## config.mk

```make
export PLATFORM = ihp-sg13g2
export DESIGN_NAME = factorial_ctrl
export DESIGN_NICKNAME = d
export VERILOG_FILES = /design/src/rtl/fact_pkg.sv /design/src/rtl/multiplier.sv /design/src/rtl/factorial_ctrl.sv
export SDC_FILE = /design/constraint.sdc
export NUM_CORES = 1
export LEC_CHECK = 0
export ABC_AREA = 1
export BUFFER_PORTS_ARGS = -buffer_cell sg13g2_buf_2
export CORE_MARGIN = 20
export CORE_UTILIZATION = 66
export CTS_BUF_LIST = sg13g2_buf_8
export DETAILED_ROUTE_END_ITERATION = 16
export MAX_ROUTING_LAYER = Metal4
export PLACE_DENSITY = 0.82
export SKIP_LAST_GASP = 1
export SLEW_MARGIN = 40
export SYNTH_ARGS = -nofsm -noshare
export SYNTH_HDL_FRONTEND = slang
export SYNTH_SLANG_ARGS = --single-unit
```

## constraint.sdc

```tcl
create_clock -name clk -period 3.3 [get_ports clk]
set_input_delay 0.165 -clock clk [delete_from_list [all_inputs] [get_ports clk]]
set_output_delay 0.165 -clock clk [all_outputs]
set_load 0.1 [all_outputs]
```

## src/rtl/fact_pkg.sv

```systemverilog
// fact_pkg: shared widths, exact-result limit and FSM state type for the factorial engine.
package fact_pkg;
    localparam int DATA_W = 32;
    // Largest n whose factorial still fits in DATA_W bits.
    localparam int MAX_EXACT_N = 12;
    typedef enum logic [1:0] {IDLE, MUL, DONE} fact_state_t;
endpackage

```

## src/rtl/multiplier.sv

```systemverilog
// multiplier: 32x32 combinational multiply, product truncated to 32 bits.
module multiplier (
    input  logic [31:0] a,
    input  logic [31:0] b,
    output logic [31:0] out
);
    assign out = a * b;
endmodule

```

## src/rtl/factorial_ctrl.sv

```systemverilog
// factorial_ctrl: computes n! mod 2^32 with one multiply per clock over valid/ready channels.
// Define FACT_OVF_EN to add the ovf output flagging n beyond the exact range.
module factorial_ctrl
    import fact_pkg::*;
#(
    parameter int N_W = 8
) (
    input  logic              clk,
    input  logic              rst_n,
    input  logic              in_valid,
    output logic              in_ready,
    input  logic [N_W-1:0]    in_n,
    output logic              out_valid,
    input  logic              out_ready,
    output logic [DATA_W-1:0] out_result,
    output logic              busy
`ifdef FACT_OVF_EN
    ,
    output logic              ovf
`endif
);
    fact_state_t       state;
    logic [N_W-1:0]    cnt;
    logic [DATA_W-1:0] acc;
    logic [DATA_W-1:0] prod;

    multiplier u_mul (
        .a  (acc),
        .b  ({{(DATA_W-N_W){1'b0}}, cnt}),
        .out(prod)
    );

    assign in_ready  = state == IDLE;
    assign out_valid = state == DONE;
    assign busy      = state != IDLE;

    always_ff @(posedge clk or negedge rst_n) begin
        if (!rst_n) begin
            state      <= IDLE;
            cnt        <= '0;
            acc        <= DATA_W'(1);
            out_result <= '0;
        end else begin
            case (state)
                IDLE: if (in_valid) begin
                    cnt   <= in_n;
                    acc   <= DATA_W'(1);
                    state <= MUL;
                end
                MUL: if (cnt <= N_W'(1)) begin
                    out_result <= acc;
                    state      <= DONE;
                end else begin
                    acc <= prod;
                    cnt <= cnt - 1'b1;
                end
                DONE: if (out_ready) state <= IDLE;
                default: state <= IDLE;
            endcase
        end
    end

`ifdef FACT_OVF_EN
    always_ff @(posedge clk or negedge rst_n) begin
        if (!rst_n)
            ovf <= 1'b0;
        else if (state == IDLE && in_valid)
            ovf <= in_n > N_W'(MAX_EXACT_N);
    end
`endif
endmodule

```

---- Yosys cells after proc, flatten, opt, wreduce, memory -nomap -nowiden ----
Cells that the tools add are included.
cells by class
  mux-type cells .......................... 10
  $add $sub $neg .......................... 1
  equality and inequality tests ........... 6
  reduce and logical (&&, ||, !) cells .... 6
  $lt $le $gt $ge ......................... 1
  $mul .................................... 1
operator list
  operator                                                               count
  32-bit 2-to-1 mux                                                      2
  32-bit case mux with 2 select lines                                    1
  32-bit by 8-bit multiplier with 32-bit output                          1
  8-bit 2-to-1 mux                                                       2
  8-bit case mux with 2 select lines                                     1
  8-bit by 1-bit <= comparator with 1-bit output, second input constant  1
  8-bit by 1-bit subtractor with 8-bit output, second input constant     1
  2-bit 2-to-1 mux                                                       3
  2-bit != test, second input constant                                   3
  2-bit case mux with 3 select lines                                     1
  3-bit AND reduction                                                    2
  2-bit nonzero test                                                     2
  2-bit by 1-bit == test with 1-bit output, second input constant        1
  2-bit == test, second input constant                                   1
  2-bit logical NOT                                                      1
  2-bit by 1-bit != test with 1-bit output, second input constant        1
  2-bit AND reduction                                                    1
storage, ports and cells
  input bits .............................. 12
  output and inout port bits .............. 35
  word-level logic and storage cells ...... 29
  bits in registers ....................... 74

---- Longest topological paths before layout ----
Gate-level depths: netlist of the first run.
  depth in word-level cells ............... 3
  depth in mapped cells ................... 46
  depth with buffers taken out ............ 45

---- Modules after synthesis ----
From an unflattened synthesis of the first run, not the netlist that was laid out.
unflattened totals
  cells, all modules ...................... 3758
  area, all modules ....................... 40086.3 µm²
by module, submodules not included
  module          sequential area each (µm²)  times used  cells each  area an instance (µm²)
  multiplier      0.0                         1           3456        34245.8
  factorial_ctrl  3625.2                      1           302         5840.6

---- Least setup slack after synthesis of the first run ----
OpenSTA, ideal clock, no wires.
  path kind ............................... register -> register
  start ................................... register acc[2]
  end ..................................... register acc[28]
  stages on the path, launching flop included .. 37
  required time ........................... 3181 ps
  setup slack ............................. 457 ps
  data arrival time ....................... 2724 ps
  buffers on the path ..................... 1
  library setup time ...................... 119 ps
  period minus slack after synthesis ...... 2843 ps
  cells stage by stage .................... dfrbpq_1 -> buf_16 -> nand2_2 -> nand2_2 -> nand3_1 -> and2_2 -> xnor2_1 -> xnor2_1 -> a21oi_2 -> nand3_1 -> nand2_1 -> nand2_2 -> nand2_2 -> xnor2_1 -> nand3_1 -> nand2_2 -> nand3_1 -> nand2_2 -> nand3_1 -> nand2_2 -> nand4_1 -> nand2_2 -> nand2_2 -> nand2_2 -> nand2_2 -> nand2_2 -> nand2_2 -> nand2_2 -> nand2_2 -> nand2_2 -> nand2_2 -> nand2_2 -> nand2_2 -> nand2_1 -> nand2_2 -> nand3_1 -> nand2_2
between the ends
  cells in the longest elaborated chain, start to end .. 3
ends and longest elaborated chain
  element                                        line                  RTL
  start: declaration                             factorial_ctrl.sv:24  logic [DATA_W-1:0] acc;
  start signal: assignment                       factorial_ctrl.sv:54  acc <= prod;
  32-bit by 8-bit multiplier with 32-bit output  multiplier.sv:7       assign out = a * b;
  32-bit 2-to-1 mux                              factorial_ctrl.sv:50  MUL: if (cnt <= N_W'(1)) begin
  32-bit case mux with 2 select lines            factorial_ctrl.sv:44  case (state)
Every way passes these cells. The select of a mux whose other input is x is not followed.
A chain may end at the register's enable or synchronous reset.

---- Worst setup path in the final report of the first run ----
  start ................................... register acc[1]
  end ..................................... register acc[18]
The elaborated chain is that of the path after synthesis.

==> out/results.tsv, run 1 <==
stage	metric	value	unit
detailed_routing	initial drt markers	545	
min_path	Hold WC Path Type	in2reg	
timing	slew margin rel.	85.31	%
timing	post-route minimum period	3.411	ns
synth	Seq/Total Area, Yosys	18.68	%
global_routing	global route total overflow	0	
setup_path	endpoint type of the worst setup path	flip-flop	
layout	Layout area overhead	6.618	%
setup_path	CP max FO	7	
detailed_routing	WL Metal2	21.09	mm
detailed_routing	Metal3 WL	15.27	mm
detailed_routing	Post-Route WL	38.72	mm
setup_path	critical path startpoint category	flip-flop	
global_routing	first-pass GRT wire length	59.26	mm
setup_path	CP max-delay cell	dfrbpq_2	
setup_path	Crit Path Class	reg2reg	
global_routing	vias in the first global route	10150	
detailed_routing	DRT Pass-1 Iters	5	
floorplanning	IO Count	47	
floorplanning	cell row count	44	
synth	Cells after Synth	1744	
synth	largest cells by area after synthesis	dfrbpq_1, nand2_1, xnor2_1	
detailed_routing	vias post-DR	11050	
place	routability cong.	0.5731	
synth	Synth warnings	1	
place	placed instance area	0.01949	mm2
clock_network	clock root buffer master	buf_8	
timing	worst setup margin	-0.1110	ns
synth	leading area contributor after synthesis	dfrbpq_1	
run	max-cap violation count	0	
setup_path	Reg2Reg Launch Point	acc[1]$_DFFE_PN0P_	
detailed_routing	Avg Vias per Cell	5.763	
outcome	status	finished with violations	
timing	fin crit share	103.4	%
floorplanning	Die Width	211.5	um
timing	max-fanout violation count	1	
timing	achievable frequency	293.2	MHz
setup_path	Critical Path AT	3.51	ns
synth	largest family of logic cells by synthesized area	simple AND/OR/NAND/NOR gates	
timing	clock skew	0.007136	ns
synth	mapped cell area	0.01941	mm2
timing	Fin. Hold Viols	0	
min_path	HP Start	in_valid	
detailed_routing	routed length per placed instance	20.19	um
layout	fraction of layout cells with a size suffix above 1	11.78	%
floorplanning	core area	0.02842	mm2
global_routing	initial antenna violation count	0	
layout	n_diodes	0	
synth	Synthesized Nets	1756	
synth	post-synthesis compound-gate area fraction	14.11	%
setup_path	worst setup path start	acc[1]$_DFFE_PN0P_	
layout	non-filler cells, final	1918	
outcome	failing checks	fanout limit, setup timing	
layout	FILL cells	1445	
timing	Final setup viols	5	
clock_network	Sink Count	74	
place	pre-CTS WS	-0.08452	ns
layout	post-route cell area	0.02070	mm2
clock_network	Post-CTS Hold Buffers	0	
setup_path	worst endpoint required time	3.40	ns
setup_path	max incr delay on CP	0.23	ns
place	dpl cells	1811	
synth	flops & latches, synth	74	
global_routing	largest net degree at the start of global routing	17	
place	Final HPWL DP	30.69	mm
timing	Final Max Slew Viols	0	
timing	RSZ-0062 raised after global routing	yes	
place	I/O Buffers	46	
clock_network	Clock Latency Late Sink	0.23	ns
floorplanning	Initial Utilization	68.30	%
synth	XOR/XNOR Fraction of Synth Area	20.27	%
clock_network	clk slew on worst S/H paths	0.03	ns
timing	Slew @ Worst Pin	0.3683	ns
synth	synth unique cells	35	
clock_network	htree depth	4	
clock_network	TritonCTS buffer count	17	
clock_network	Max clock buf depth	2	
detailed_routing	Metal4 WL	2.365	mm
detailed_routing	post-route ant nets	0	
synth	multiplexer area fraction after synthesis	0.2804	%
global_routing	Total GRT Usage	14.98	%
floorplanning	die height	211.5	um
synth	post-synth top area share	18.68	%
setup_path	Crit path top cell by count	buf_1	
floorplanning	tapcells inserted	0	
layout	Net count, final	1926	
detailed_routing	# DRC	0	
synth	post-synthesis simple-gate area fraction	35.15	%
floorplanning	Die ar.	0.04473	mm2
synth	Mapped Avg Cell Area	11.13	um2
clock_network	TritonCTS clock tree	built	
timing	Post-Route Setup TNS	-0.3506	ns
registers in the layout, summed over array words and instances (netlist names):
register / flops
acc: 32
cnt: 8
out_result: 32
state: 2
kinds of logic (layout without fill, tap and decap cells):
| logic type | after synthesis | count (layout) |
|---|---|---|
| xor gates and xnor gates | 271 | 271 |
| DFF | 74 | 74 |
| and+or+nand+nor | 834 | 834 |
| AOI/OAI and AO/OA | 286 | 286 |
| muxes | 3 | 3 |
| buffers and inverters | 276 | 450 |
worst max-delay path, delay by kind of cell (launching register included):
| kind | cells | cell delay [ns] |
|---|---|---|
| AND/OR/NAND/NOR | 23 | 1.95 |
| buffers and inverters | 12 | 0.80 |
| AO/OA/AOI/OAI | 3 | 0.34 |
| flip-flops | 1 | 0.23 |
synthesized netlist by cell type:
master	n
nand2b_1	22
nor4_1	1
buf_1	47
or2_2	4
o21ai_1	129
nor2b_2	2
nor2b_1	47
inv_4	3
buf_16	7
and2_2	1
xnor2_1	144
nand3_1	89
inv_8	2
inv_2	7
buf_2	9
a21o_1	28
and2_1	10
xor2_1	127
nor2_1	155
nand2_2	83
inv_1	183
or2_1	10
nor2_2	3
mux2_1	3
nand2b_2	6
nor3_1	3
nand2_1	388
a22oi_1	9
buf_8	13
buf_4	5
nand3b_1	9
dfrbpq_1	74
a21oi_1	115
nand4_1	1
a21oi_2	5
what timing repair did:
action                                  CTS  global route
setup buffers                             2            82
resized for setup                        10            33
pin swaps                                 5            62
endpoints found under the setup margin    3             9
final cells by class:
| type | instances | area, um2 | area share, % |
|---|---|---|---|
| Timing Repair Buffer | 232 | 1882 | 9.092 |
| Multi-Input combinational cell | 1394 | 13620 | 65.80 |
| Clock buffer | 17 | 401.0 | 1.938 |
| Sequential cell | 74 | 3647 | 17.62 |
| Clock inverter | 6 | 32.66 | 0.1578 |
| Inverter | 195 | 1116 | 5.392 |
layout by cell type (no fill, tap or decap), drive strengths merged:
cell type,instances
and2,11
nand4,1
dfrbpq,74
nor4,1
xor2,127
a21o,28
nand3,89
o21ai,129
nor3,3
mux2,3
a22oi,9
nand3b,9
buf,249
a21oi,120
nand2b,28
nor2,158
nand2,471
inv,201
or2,14
nor2b,49
xnor2,144
per-layer routing:
layer | share of wire [%] | vias up | global-route usage [%]
Metal3 | 39 | 361 | 16.20
Metal5 | 0 | - | -
Metal4 | 6.1 | 0 | 0.3464
Metal1 | - | 5826 | -
Metal2 | 54 | 4867 | 28.03
final timing paths:
kind | slack, ns | endpoint | depth (start not counted)
max | -0.11 | acc[18]$_DFFE_PN0P_ | 38
min | 0.1 | acc[0]$_DFFE_PN1P_ | 2
max reg2reg | -0.11 | acc[18]$_DFFE_PN0P_ | 38
min reg2reg | 0.29 | out_result[12]$_DFFE_PN0P_ | 2
max in group asynchronous | 2.49 | acc[17]$_DFFE_PN0P_ | 3
min in group asynchronous | 0.23 | acc[4]$_DFFE_PN0P_ | 1
per-stage QoR:
stage | util, % | hold WS (ns)
finish | 72.82 | 0.09587
global route | 72.82 | 0.06184
detailed placement | 68.57 | 0.2831
global placement | 68.57 | 0.2775
CTS | 70.23 | 0.07459
floorplan | - | 0.2437
Power of run 1 is not shown: default switching activity piles up to over one toggle a cycle in this logic, so the estimate is an artifact.
==> run 2: changes to the inputs <==
--- a/config.mk
+++ b/config.mk
@@ -5,7 +5,6 @@
 export SDC_FILE = /design/constraint.sdc
 export NUM_CORES = 1
 export LEC_CHECK = 0
-export ABC_AREA = 1
 export BUFFER_PORTS_ARGS = -buffer_cell sg13g2_buf_2
 export CORE_MARGIN = 20
 export CORE_UTILIZATION = 66
==> run 2 against run 1 <==
The flow still finishes with violations (fanout limit, setup timing). Die area grew 7.6%. Fmax is 2.2% higher. Hold slack better by 0.027 ns. First-iteration DRC count rose by 80%. Global-route usage increased by 1.7 points.
==> out/results.tsv, run 2 <==
stage	metric	value	unit
timing	slew margin rel.	86.12	%
synth	flops & latches, synth	74	
global_routing	first-pass GRT wire length	70.27	mm
synth	post-synth top area share	18.52	%
timing	achievable frequency	299.6	MHz
synth	Synthesized Nets	1780	
detailed_routing	initial drt markers	982	
global_routing	Total GRT Usage	16.71	%
floorplanning	tapcells inserted	0	
synth	Synth warnings	1	
timing	worst setup margin	-0.03786	ns
detailed_routing	# DRC	0	
detailed_routing	DRT Pass-1 Iters	5	
timing	Final Max Slew Viols	0	
detailed_routing	routed length per placed instance	22.63	um
timing	Final setup viols	4	
layout	fraction of layout cells with a size suffix above 1	9.559	%
run	max-cap violation count	0	
timing	Fin. Hold Viols	0	
setup_path	endpoint type of the worst setup path	flip-flop	
floorplanning	die height	219.4	um
setup_path	critical path startpoint category	flip-flop	
layout	Net count, final	2027	
detailed_routing	Post-Route WL	45.70	mm
timing	clock skew	0.01878	ns
detailed_routing	Avg Vias per Cell	6.222	
clock_network	clk slew on worst S/H paths	0.03	ns
timing	RSZ-0062 raised after global routing	yes	
synth	largest cells by area after synthesis	xnor2_1, dfrbpq_1, nand2_1	
setup_path	CP max-delay cell	dfrbpq_1	
clock_network	Clock Latency Late Sink	0.25	ns
clock_network	clock root buffer master	buf_8	
setup_path	Critical Path AT	3.45	ns
synth	Seq/Total Area, Yosys	17.06	%
clock_network	TritonCTS clock tree	built	
global_routing	vias in the first global route	11560	
setup_path	max incr delay on CP	0.23	ns
clock_network	TritonCTS buffer count	17	
layout	final core occ	74.51	%
floorplanning	core area	0.03113	mm2
timing	fin crit share	101.1	%
synth	most common library cells after synthesis	nand2_1, xnor2_1, o21ai_1, nor2_1, xor2_1	
timing	Slew @ Worst Pin	0.3480	ns
detailed_routing	post-route ant nets	0	
place	Final HPWL DP	35.82	mm
timing	max-fanout violation count	1	
outcome	status	finished with violations	
clock_network	htree depth	4	
synth	synth unique cells	36	
synth	leading area contributor after synthesis	xnor2_1	
place	routability cong.	0.5974	
setup_path	worst setup path start	acc[3]$_DFFE_PN0P_	
synth	Mapped Avg Cell Area	12.02	um2
synth	Cells after Synth	1768	
layout	n_diodes	0	
outcome	failing checks	fanout limit, setup timing	
floorplanning	Die Width	219.4	um
timing	post-route minimum period	3.338	ns
setup_path	worst path cell trace	buf_2 -> nand2_1 -> xor2_1 -> xnor2_1 -> buf_1 -> o21ai_1 -> a22oi_1 -> xnor2_1 -> xor2_1 -> xnor2_1 -> buf_1 -> buf_1 -> nand2_1 -> nand2_1 -> a22oi_1 -> a21oi_2 -> o21ai_1 -> a22oi_1 -> a221oi_1 -> buf_2 -> o21ai_1 -> nand3_1 -> mux2_1 -> nand4_1	
global_routing	initial antenna violation count	0	
setup_path	CP max FO	7	
layout	commonest non-fill, non-tap cell in the layout	nand2_1	
setup_path	Crit Path Class	reg2reg	
detailed_routing	vias post-DR	12560	
floorplanning	Die ar.	0.04814	mm2
clock_network	Post-CTS Hold Buffers	0	
layout	commonest cells after routing, fill and taps aside	nand2_1, xnor2_1, buf_1	
layout	FILL cells	1495	
synth	mapped cell area	0.02124	mm2
global_routing	largest net degree at the start of global routing	17	
min_path	Hold WC Path Type	in2reg	
place	I/O Buffers	46	
floorplanning	IO Count	47	
setup_path	worst endpoint required time	3.42	ns
layout	Largest regs	acc (32), out_result (32), cnt (8)	
min_path	HP Start	out_ready	
synth	most frequent cell after synthesis	nand2_1	
clock_network	Sink Count	74	
setup_path	Reg2Reg Launch Point	acc[3]$_DFFE_PN0P_	
floorplanning	Initial Utilization	68.24	%
setup_path	Bufs and invs on worst path	5	
synth	ys flop type	dfrbpq_1	
setup_path	CP top delay family	compound AO/OA/AOI/OAI gates	
global_routing	global route total overflow	0	
clock_network	Max clock buf depth	2	
layout	Layout area overhead	9.189	%
place	pre-CTS WS	-0.09261	ns
floorplanning	cell row count	46	
timing	Post-Route Setup TNS	-0.09157	ns
[run 2: per-stage QoR]
step                      instance area (um2)  hold slack, ns  cells
after CTS                               22460          0.1009   1947
after floorplan                         21240          0.2620   1768
final                                   23200          0.1226   2019
after detailed placement                21790          0.2833   1902
after global routing                    23200          0.1181   2019
after global placement                  21790          0.2750   1902
[run 2: path summary, 6_finish.rpt]
kind | endpoint | slack [ns] | depth (start not counted)
max in group asynchronous | cnt[5]$_DFFE_PN0P_ | 2.35 | 4
max | acc[30]$_DFFE_PN0P_ | -0.04 | 24
min in group asynchronous | acc[19]$_DFFE_PN0P_ | 0.20 | 1
min reg2reg | out_result[0]$_DFFE_PN0P_ | 0.29 | 2
max reg2reg | acc[30]$_DFFE_PN0P_ | -0.04 | 24
min | state[1]$_DFFE_PN0P_ | 0.12 | 3
[run 2: layout make-up]
cell class / instances / area [um2] / share of cell area [%]
clock buffers: 17 / 401.0 / 1.729
flip-flops and latches: 74 / 3645 / 15.71
multi-input cells: 1506 / 15690 / 67.64
inverters: 33 / 181.4 / 0.7822
repair buffers: 383 / 3246 / 13.99
clock inverters: 6 / 32.66 / 0.1408
[run 2: worst reg2reg max path, stage by stage (launching register included)]
cell and delay (ns):
dfrbpq_1 0.23, buf_2 0.14, nand2_1 0.08, xor2_1 0.13, xnor2_1 0.18, buf_1 0.11, o21ai_1 0.08, a22oi_1 0.12
xnor2_1 0.19, xor2_1 0.16, xnor2_1 0.13, buf_1 0.10, buf_1 0.09, nand2_1 0.11, nand2_1 0.07, a22oi_1 0.11
a21oi_2 0.15, o21ai_1 0.14, a22oi_1 0.16, a221oi_1 0.13, buf_2 0.13, o21ai_1 0.11, nand3_1 0.12, mux2_1 0.16
nand4_1 0.08
[run 2: cells by family (layout without fill, tap and decap cells)]
logic type,count (synthesis),after routing,share of synthesized area (%)
muxes,34,34,2.904
DFF,74,74,17.06
xor gates and xnor gates,373,373,25.49
buffers and inverters,188,439,9.574
and+or+nand+nor,747,747,28.99
AOI/OAI and AO/OA,352,352,15.98
[run 2: timing repair]
item / 4_1_cts / 5_1_grt
resized for setup: 16 / 50
hold endpoints to repair: 0 / 0
setup buffers: 22 / 72
setup endpoints to repair: 4 / 11
pin swaps: 26 / 96
cloned: 0 / 0
[run 2: layer usage]
| metal | global-route usage, % | wire length (um) | vias to the layer above |
|---|---|---|---|
| Metal5 | - | 0 | - |
| Metal3 | 17.68 | 18320 | 635 |
| Metal4 | 0.8265 | 4221 | 0 |
| Metal2 | 31.33 | 23150 | 5608 |
| Metal1 | - | - | 6319 |
Power of run 2 is left out for the same reason.
==> run 3: changes to the inputs <==
--- a/config.mk
+++ b/config.mk
@@ -6,12 +6,14 @@
 export NUM_CORES = 1
 export LEC_CHECK = 0
 export BUFFER_PORTS_ARGS = -buffer_cell sg13g2_buf_2
+export CELL_PAD_IN_SITES_DETAIL_PLACEMENT = 0
+export CELL_PAD_IN_SITES_GLOBAL_PLACEMENT = 1
 export CORE_MARGIN = 20
-export CORE_UTILIZATION = 66
+export CORE_UTILIZATION = 51
 export CTS_BUF_LIST = sg13g2_buf_8
 export DETAILED_ROUTE_END_ITERATION = 16
 export MAX_ROUTING_LAYER = Metal4
-export PLACE_DENSITY = 0.82
+export PLACE_DENSITY = 0.83
 export SKIP_LAST_GASP = 1
 export SLEW_MARGIN = 40
 export SYNTH_ARGS = -nofsm -noshare
==> run 3 against run 2 <==
The run still ends with fanout limit, setup timing unresolved. Core utilization shrank 16 points. Register-to-register slack improved by 0.03 ns. Critical path depth is 1 higher. Routed wire length shrank 0.41%. Setup slack better by 0.031 ns. Sequential share of layout area shrank 0.30 points. Clock-buffer cell count unchanged. Non-clock buffer count up 46. Global-route usage down 2.8 points. Clock skew decreased by 0.013 ns.
==> out/results.tsv, run 3 (synthesis gave the netlist of run 2 again) <==
stage	metric	value	unit
floorplanning	IO Count	47	
floorplanning	Die Width	244.1	um
clock_network	clock root buffer master	buf_8	
detailed_routing	Avg Vias per Cell	5.914	
layout	fraction of layout cells with a size suffix above 1	9.492	%
clock_network	htree depth	4	
outcome	status	finished with violations	
setup_path	Bufs and invs on worst path	6	
setup_path	Critical Path AT	3.41	ns
timing	worst setup margin	-0.006601	ns
timing	max-fanout violation count	1	
detailed_routing	initial drt markers	631	
timing	slew margin rel.	84.15	%
setup_path	CP max-delay cell	or4_2	
detailed_routing	WL Metal2	25.33	mm
timing	clock skew	0.005822	ns
setup_path	worst endpoint required time	3.40	ns
global_routing	global route total overflow	0	
timing	post-route minimum period	3.307	ns
detailed_routing	post-route ant nets	0	
detailed_routing	routed length per placed instance	22.04	um
floorplanning	Initial Utilization	52.10	%
floorplanning	cell row count	53	
setup_path	CP max FO	7	
layout	Register Area	0.003651	mm2
layout	commonest cells after routing, fill and taps aside	nand2_1, buf_1, xnor2_1	
place	routability cong.	0.5753	
clock_network	Max clock buf depth	2	
floorplanning	core area	0.04077	mm2
floorplanning	die height	244.1	um
setup_path	endpoint type of the worst setup path	flip-flop	
setup_path	max incr delay on CP	0.25	ns
detailed_routing	Post-Route WL	45.51	mm
layout	Net count, final	2073	
timing	Fin. Hold Viols	0	
global_routing	grt peak-use layer	Metal2	
layout	commonest non-fill, non-tap cell in the layout	nand2_1	
detailed_routing	DRT Pass-1 Iters	5	
run	max-cap violation count	0	
global_routing	initial antenna violation count	0	
global_routing	first-pass GRT wire length	71.53	mm
outcome	failing checks	fanout limit, setup timing	
clock_network	Sink Count	74	
detailed_routing	Metal3 WL	17.85	mm
timing	tightest hold margin	0.1176	ns
place	Final HPWL DP	36.54	mm
timing	Slew @ Worst Pin	0.3975	ns
setup_path	critical path startpoint category	flip-flop	
floorplanning	tapcells inserted	0	
global_routing	largest net degree at the start of global routing	17	
timing	Final setup viols	1	
clock_network	Clock Latency Late Sink	0.24	ns
clock_network	TritonCTS clock tree	built	
clock_network	Post-CTS Hold Buffers	0	
timing	achievable frequency	302.4	MHz
detailed_routing	vias post-DR	12210	
timing	RSZ-0062 raised after global routing	yes	
global_routing	Metal4 usage	0.1701	%
global_routing	Metal2 usage	26.83	%
global_routing	grt Metal3 use	14.42	%
floorplanning	Die ar.	0.05958	mm2
min_path	Hold WC Path Type	in2reg	
setup_path	CP top delay family	compound AO/OA/AOI/OAI gates	
detailed_routing	# DRC	0	
setup_path	Crit path top cell by count	o21ai_1	
layout	FILL cells	2432	
setup_path	Crit Path Class	reg2reg	
global_routing	vias in the first global route	11690	
detailed_routing	Metal4 WL	2.338	mm
timing	Final Max Slew Viols	0	
layout	Largest regs	acc (32), out_result (32), cnt (8)	
timing	fin crit share	100.2	%
place	I/O Buffers	46	
clock_network	TritonCTS buffer count	17	
layout	area taken by multi-input logic gates	0.01569	mm2
layout	n_diodes	0	
layout	Layout area overhead	11.47	%
clock_network	clk slew on worst S/H paths	0.03	ns
global_routing	Total GRT Usage	13.86	%
[run 3: cell types whose count changed in the layout (fill, tap and decap cells not counted), moves of 2 or more]
cell	before	now
buf_1	257	304
buf_2	104	92
buf_8	30	40
dfrbpq_1	63	60
dfrbpq_2	11	14
nor2_1	109	107
nor2_2	2	4
nor3_1	11	13
nor3_2	4	2
[run 3: repair_timing]
item,CTS,global route
endpoints found under the setup margin,5,14
pin swaps,41,87
setup buffers,22,41
resized for setup,24,48
[run 3: routing by layer]
layer | part of all wire [%] | vias up
Metal1 | - | 6390
Metal2 | 56 | 5483
Metal3 | 39 | 340
Metal4 | 5.1 | 0
Metal5 | 0 | -
[run 3: final timing paths]
path                            slack [ns]                          to  depth (start not counted)                 startpoint
worst min register to register        0.28   out_result[0]$_DFFE_PN0P_                          2  out_result[0]$_DFFE_PN0P_
worst max register to register      -0.007         acc[31]$_DFFE_PN0P_                         25         cnt[5]$_DFFE_PN0P_
worst max-delay path                -0.007         acc[31]$_DFFE_PN0P_                         25         cnt[5]$_DFFE_PN0P_
max in group asynchronous             2.27   out_result[7]$_DFFE_PN0P_                          4                      rst_n
worst min-delay path                  0.12        state[1]$_DFFE_PN0P_                          3                  out_ready
min in group asynchronous             0.16  out_result[31]$_DFFE_PN0P_                          1                      rst_n
[run 3: worst reg2reg max path, delay by kind of cell (launching register included)]
family,cells,stage delay [ns]
buffers and inverters,6,0.63
AO/OA/AOI/OAI,12,1.39
AND/OR/NAND/NOR,6,0.83
flip-flops,1,0.21
XOR/XNOR,1,0.12
[run 3: layout make-up]
type | count | share of cell area (%)
sequential | 74 | 15.42
multi-input combinational | 1506 | 66.24
timing repair buffer | 429 | 15.74
clock inverter | 6 | 0.1379
inverter | 33 | 0.7662
clock buffer | 17 | 1.693
[run 3: through the flow]
| step | setup slack (ns) | instance area [um2] | util [%] | std cells | setup TNS [ns] |
|---|---|---|---|---|---|
| after floorplan | 0.2693 | 21240 | - | 1768 | 0 |
| after global placement | -0.07266 | 22510 | 55.22 | 1981 | -0.1203 |
| after detailed placement | -0.1623 | 22510 | 55.22 | 1981 | -0.4014 |
| after CTS | 0.02194 | 23200 | 56.90 | 2025 | 0 |
| after global routing | -0.2381 | 23680 | 58.08 | 2065 | -0.8302 |
| final | -0.006601 | 23680 | 58.08 | 2065 | -0.006601 |
Power of run 3 is left out for the same reason.
